## src/rtl/sos_cascade_tdm.sv

```systemverilog
// Time-multiplexed cascade of N_SEC Direct Form I biquads sharing one MAC.
// Each section output is rounded and saturated before feeding the next.
module sos_cascade_tdm #(
  parameter int DATA_W = 16,
  parameter int COEF_W = 16,
  parameter int FRAC   = 14,
  parameter int N_SEC  = 3,
  parameter int ACC_W  = 40
) (
  input  logic              CLK,
  input  logic              RST,
  input  logic              in_valid,
  output logic              in_ready,
  input  logic [DATA_W-1:0] in_data,
  output logic              out_valid,
  output logic [DATA_W-1:0] out_data,
  input  logic              coef_we,
  input  logic [3:0]        coef_sec,
  input  logic [2:0]        coef_sel,
  input  logic [COEF_W-1:0] coef_data,
  output logic              coef_err,
  input  logic              clear_state
);

  localparam int SW = (N_SEC > 1) ? $clog2(N_SEC) : 1;
  localparam int PW = DATA_W + COEF_W;
  localparam logic [SW-1:0] LAST_SEC = SW'(N_SEC - 1);
  localparam logic [4:0] N_SEC_W = 5'(N_SEC);
  localparam logic signed [COEF_W-1:0] B0_ONE = COEF_W'(1) << FRAC;
  localparam logic signed [ACC_W-1:0] RND = ACC_W'(1) << (FRAC - 1);
  localparam logic signed [ACC_W-1:0] Y_MAX = {{(ACC_W-DATA_W+1){1'b0}}, {(DATA_W-1){1'b1}}};
  localparam logic signed [ACC_W-1:0] Y_MIN = {{(ACC_W-DATA_W+1){1'b1}}, {(DATA_W-1){1'b0}}};

  typedef enum logic [1:0] {IDLE, MAC, DONE} state_t;

  state_t                    state;
  logic [SW-1:0]             sec;
  logic [2:0]                tap;
  logic signed [ACC_W-1:0]   acc;
  logic signed [DATA_W-1:0]  cur_x;

  // Feedback taps (a1, a2) are stored already negated, so every tap adds.
  logic signed [COEF_W-1:0]  coef [N_SEC][5];
  logic signed [DATA_W-1:0]  x1 [N_SEC];
  logic signed [DATA_W-1:0]  x2 [N_SEC];
  logic signed [DATA_W-1:0]  y1 [N_SEC];
  logic signed [DATA_W-1:0]  y2 [N_SEC];

  logic signed [COEF_W-1:0]  c_sel;
  logic signed [DATA_W-1:0]  d_sel;
  logic signed [PW-1:0]      prod;
  logic signed [ACC_W-1:0]   acc_sum;
  logic signed [ACC_W-1:0]   rounded;
  logic signed [DATA_W-1:0]  y_sat;
  logic                      addr_ok;
  logic                      wr_ok;
  logic                      accept;

  always_comb begin
    c_sel = coef[sec][tap];
    case (tap)
      3'd0:    d_sel = cur_x;
      3'd1:    d_sel = x1[sec];
      3'd2:    d_sel = x2[sec];
      3'd3:    d_sel = y1[sec];
      default: d_sel = y2[sec];
    endcase
    prod    = c_sel * d_sel;
    acc_sum = acc + {{(ACC_W-PW){prod[PW-1]}}, prod};
    rounded = (acc_sum + RND) >>> FRAC;
    if (rounded > Y_MAX)
      y_sat = Y_MAX[DATA_W-1:0];
    else if (rounded < Y_MIN)
      y_sat = Y_MIN[DATA_W-1:0];
    else
      y_sat = rounded[DATA_W-1:0];
    addr_ok = ({1'b0, coef_sec} < N_SEC_W) && (coef_sel <= 3'd4);
    wr_ok   = coef_we && addr_ok && (state != MAC);
    accept  = in_valid && (state != MAC);
  end

  always_ff @(posedge CLK or posedge RST) begin
    if (RST) begin
      state     <= IDLE;
      in_ready  <= 1'b1;
      out_valid <= 1'b0;
      out_data  <= '0;
      coef_err  <= 1'b0;
      sec       <= '0;
      tap       <= '0;
      acc       <= '0;
      cur_x     <= '0;
      for (int s = 0; s < N_SEC; s++) begin
        x1[s]      <= '0;
        x2[s]      <= '0;
        y1[s]      <= '0;
        y2[s]      <= '0;
        coef[s][0] <= B0_ONE;
        for (int t = 1; t < 5; t++) coef[s][t] <= '0;
      end
    end else begin
      out_valid <= 1'b0;
      coef_err  <= coef_we && !wr_ok;
      if (wr_ok) coef[coef_sec[SW-1:0]][coef_sel] <= coef_data;

      case (state)
        IDLE: begin
          if (clear_state) begin
            for (int s = 0; s < N_SEC; s++) begin
              x1[s] <= '0;
              x2[s] <= '0;
              y1[s] <= '0;
              y2[s] <= '0;
            end
          end
        end
        MAC: begin
          if (tap == 3'd4) begin
            x2[sec] <= x1[sec];
            x1[sec] <= cur_x;
            y2[sec] <= y1[sec];
            y1[sec] <= y_sat;
            cur_x   <= y_sat;
            acc     <= '0;
            tap     <= '0;
            if (sec == LAST_SEC) begin
              state     <= DONE;
              out_data  <= y_sat;
              out_valid <= 1'b1;
              in_ready  <= 1'b1;
            end else begin
              sec <= sec + 1'b1;
            end
          end else begin
            acc <= acc_sum;
            tap <= tap + 3'd1;
          end
        end
        DONE:    state <= IDLE;
        default: state <= IDLE;
      endcase

      // A new sample is taken from IDLE or back-to-back from DONE.
      if (accept) begin
        cur_x    <= in_data;
        sec      <= '0;
        tap      <= '0;
        acc      <= '0;
        state    <= MAC;
        in_ready <= 1'b0;
      end
    end
  end

endmodule

```

## config.mk

```make
export PLATFORM = asap7
export DESIGN_NAME = sos_cascade_tdm
export DESIGN_NICKNAME = d
export VERILOG_FILES = /design/src/rtl/sos_cascade_tdm.sv
export SDC_FILE = /design/constraint.sdc
export NUM_CORES = 2
export LEC_CHECK = 0
export BUFFER_PORTS_ARGS = -buffer_cell BUFx2_ASAP7_75t_R
export CELL_PAD_IN_SITES_DETAIL_PLACEMENT = 1
export CELL_PAD_IN_SITES_GLOBAL_PLACEMENT = 1
export CORE_ASPECT_RATIO = 0.6
export CORE_UTILIZATION = 47
export CORNER = BC
export DETAILED_ROUTE_END_ITERATION = 6
export GPL_TIMING_DRIVEN = 0
export PLACE_DENSITY = 0.79
export SKIP_LAST_GASP = 1
export SLEW_MARGIN = 20
export SYNTH_ARGS = -nofsm -noshare
export SYNTH_HDL_FRONTEND = slang
export SYNTH_SLANG_ARGS = --single-unit
export TNS_END_PERCENT = 50
```

## constraint.sdc

```tcl
# times in ps, capacitances in fF
create_clock -name CLK -period 1510 [get_ports CLK]
set_input_delay 302 -clock CLK [delete_from_list [all_inputs] [get_ports CLK]]
set_output_delay 302 -clock CLK [all_outputs]
set_load 10 [all_outputs]
```

==> summary.md <==
| Metric | Value |
|---|---|
| Worst path max stage delay | 55 ps |
| Final wirelength | 19240 um |
| WL/cell | 3.721 um |
| Synth Register Bits | 514 |
| Gr ovfl total | 0 |
| Vias | 45.98k |
| Final routed DRC violation total | 0 |
| RSZ-0062 raised after global routing | false |
| I/O Buffers | 61 |
| Slowest-stage cell, CP | FAx1 |
| Die Wd | 47.45 um |
| Ports | 63 |
| Max clock buf depth | 3 |
| Clock Pin Slew Worst Setup and Hold Paths | 15 ps |
| Library cells used by synthesis | 51 |
| Synthesized-area fraction occupied by xor and xnor cells | 6.063% |
| Worst r2r src | sec[0] |
| Clock latency on the worst-skew pair | 76 ps |
| Starting Density | 47.52% |
| HPWL after DPL | 15170 um |
| CP bufs+invs | 14 |
| CP dominant cell by count | BUFx2 |
| DR WL M4 | 4609 um |
| Final setup viols | 0 |
| Crit path DAT | 1524 ps |
| Hold path start | x2[18] |
| Slew @ Worst Pin | 202.8 ps |
| 1st-pass router iterations | 6 |
| Largest area contributor in the synthesized netlist | DFFASRHQNx1 |
| Synth Area per Inst | 0.1361 um2 |
| CP Class | reg -> reg |
| Vias per cell | 8.892 |
| Initial DRC count | 1364 |
| CTS tree | done |
| Die area | 1389 um2 |
| Max-slew headroom | 36.64% |
| Startpoint types | flip-flop |
| Routed wl M3 | 7371 um |
| Max Slew Vio Count | 0 |
| Clock root cell | BUFx16f |
| Num rows | 100 |
| Status | completed |
| Main synth FF type | DFFASRHQNx1 |
| Sequential element share of the synthesized area | 33.44% |
| Filler cell count | 8293 |
| Async SR Flop Fraction | 100.0% |
| CP endpoint kind | flip-flop |
| CP required | 1563 ps |
| ANT cells | 0 |
| Area share of the largest cell type after synthesis | 33.44% |
| Crit path time final | 1471 ps |
| Final ANT Viol Nets | 0 |
| Post-Route Setup TNS | 0 ps |
| Main combinational cell family by area after synthesis | compound AO/OA/AOI/OAI gates |
| Compound-gate portion of the synthesized area | 24.15% |
| Critical path fanouts, max | 37 |
| Final Hold Fails | 0 |
| Die Ht | 29.27 um |
| Gpl congestion | 0.6407 |
| Number of H-tree levels | 1 |
| Share of post-route cells with drive strength above 1 | 34.25% |
| Multi-input gate area | 337.4 um2 |
| Fin crit share | 97.44% |
| Synth warnings | 1 |
| Dominant cells by area after synthesis | DFFASRHQNx1 33%, FAx1 8.1%, NAND2x1 6.6%, OA21x2 6.0%, AND2x2 4.8% |
| Simple-gate portion of the synthesized area | 18.29% |
| Adder-Cell Fraction of Synth Area | 9.409% |
| Core area | 1226 um2 |
| Gr usage total | 16.20% |
| Clk sinks | 514 |
| First-pass GRT wire length | 26890 um |
| Setup Skew | 12.97 ps |
| Clock buffer count from CTS | 27 |
| Largest net degree at the start of global routing | 83 |
| Wl on M2 | 6960 um |
| Post-CTS Hold Buffers | 0 |
| Max-Cap Viols | 0 |
| Mapped Area | 582.6 um2 |
| Fmax | 679.7 MHz |
| Nets@finish | 5175 |
| Post-Synthesis Cells | 4282 |
| Layout area overhead | 8.896% |
| HP Class | reg -> reg |
| Flip-flop and latch area | 194.8 um2 |
| Crit path launch | sec[0] |
| Top Family by Delay on Critical Path | buffers and inverters |
| Final core utilization | 51.74% |
| Vias in the first global route | 39.33k |
==> metal layers <==
metal | share of wire [%] | GRT usage, %
M2 | 36 | 43.60
M3 | 38 | 25.39
M4 | 24 | 10.78
M5 | 1.2 | 1.195
M6 | 0.36 | 0.3631
M7 | 0 | 0
==> layout by cell type (no fill, tap or decap), types with 10 or more instances in the layout <==
cell | netlist | routed
MAJx2 | 60 | 60
OA22x2 | 10 | 10
AOI211x1 | 11 | 11
AND2x2 | 322 | 322
OR2x2 | 97 | 97
XNOR2x2 | 148 | 148
BUFx24 | 0 | 24
AO211x2 | 23 | 23
BUFx3 | 15 | 26
AO32x1 | 45 | 45
AO22x1 | 50 | 50
AO221x1 | 83 | 83
AND4x1 | 18 | 18
FAx1 | 230 | 230
OA211x2 | 101 | 101
DFFASRHQNx1 | 514 | 514
OA31x2 | 33 | 33
AO21x1 | 187 | 187
OAI21x1 | 55 | 55
AO222x2 | 11 | 11
OAI22x1 | 145 | 145
XOR2x2 | 69 | 69
OR4x1 | 51 | 51
TIEHIx1 | 1 | 514
INVx1 | 601 | 600
AOI21x1 | 27 | 27
NAND2x1 | 437 | 437
OR3x1 | 82 | 82
BUFx2 | 288 | 348
BUFx16f | 0 | 10
NOR2x1 | 79 | 79
AND3x1 | 73 | 73
OA21x2 | 343 | 343
==> metrics by stage <==
stage	hold slack, ps	setup WS, ps	instance area, um2	instances
floorplan	35.86	237.2	605.1	4795
global placement	37.14	9.834	616.9	5107
detailed placement	37.41	5.848	619.2	5114
CTS	33.75	1.188	634.1	5167
global route	35.62	8.319	634.5	5171
finish	37.71	38.70	634.5	5171
==> cells in the mapped netlist (all sizes together), types with 19 or more instances <==
library cell    n
OA21          343
AO22           50
AND2          322
AO211          23
BUF           315
NAND2         437
AO32           45
OA31           33
AND3           76
FA            230
OAI22         145
XOR2           69
DFFASRHQN     514
OR2            97
OR3            82
AND4           19
AO221          85
MAJ            60
NOR2           79
INV           604
AO21          189
XNOR2         151
OA211         101
OR4            51
OAI21          55
AOI21          27
==> registers in the layout, indices dropped and copies added, names as in the netlist <==
register,cells
in_ready,1
state,2
y2,48
coef,240
cur_x,16
y1,48
tap,3
x2,48
out_data,16
acc,40
coef_err,1
x1,48
out_valid,1
sec,2
==> timing repair <==
item                                    in CTS  in global routing
setup buffers                                5                  7
hold endpoints to repair                     0                  0
endpoints found under the setup margin      28                 80
gates resized for setup                      0                  1
gates cloned                                 0                  0
pin swaps                                    3                  9
==> final timing paths <==
check / cells after the start / slack [ps] / to
max: 46 / 39 / y1[9]
max in group asynchronous: 5 / 1010 / x2[2]
min in group asynchronous: 2 / 238 / coef[204]
min reg2reg: 1 / 38 / x2[18]
min: 1 / 38 / x2[18]
max reg2reg: 46 / 39 / y1[9]
==> kinds of logic (layout without fill, tap and decap cells) <==
family	count (synthesis)	in the layout
xor gates and xnor gates	220	220
other	1	514
AOI/OAI and AO/OA	1151	1151
buffers and inverters	919	1044
and+or+nand+nor	1187	1187
adders and majority gates	290	290
DFF	514	514
==> final cells by class <==
cell class / instances / area share (%)
tap: 251 / 1.154
buffer: 312 / 3.730
inverter: 604 / 4.182
clock inverter: 13 / 0.2666
multi-input combinational: 2848 / 53.18
sequential: 514 / 30.71
tie: 514 / 3.544
timing repair buffer: 80 / 1.220
clock buffer: 35 / 2.013
Power is left out: the tool's default activity adds up to more than one toggle a clock period on the data nets, which glitch-free logic cannot reach.
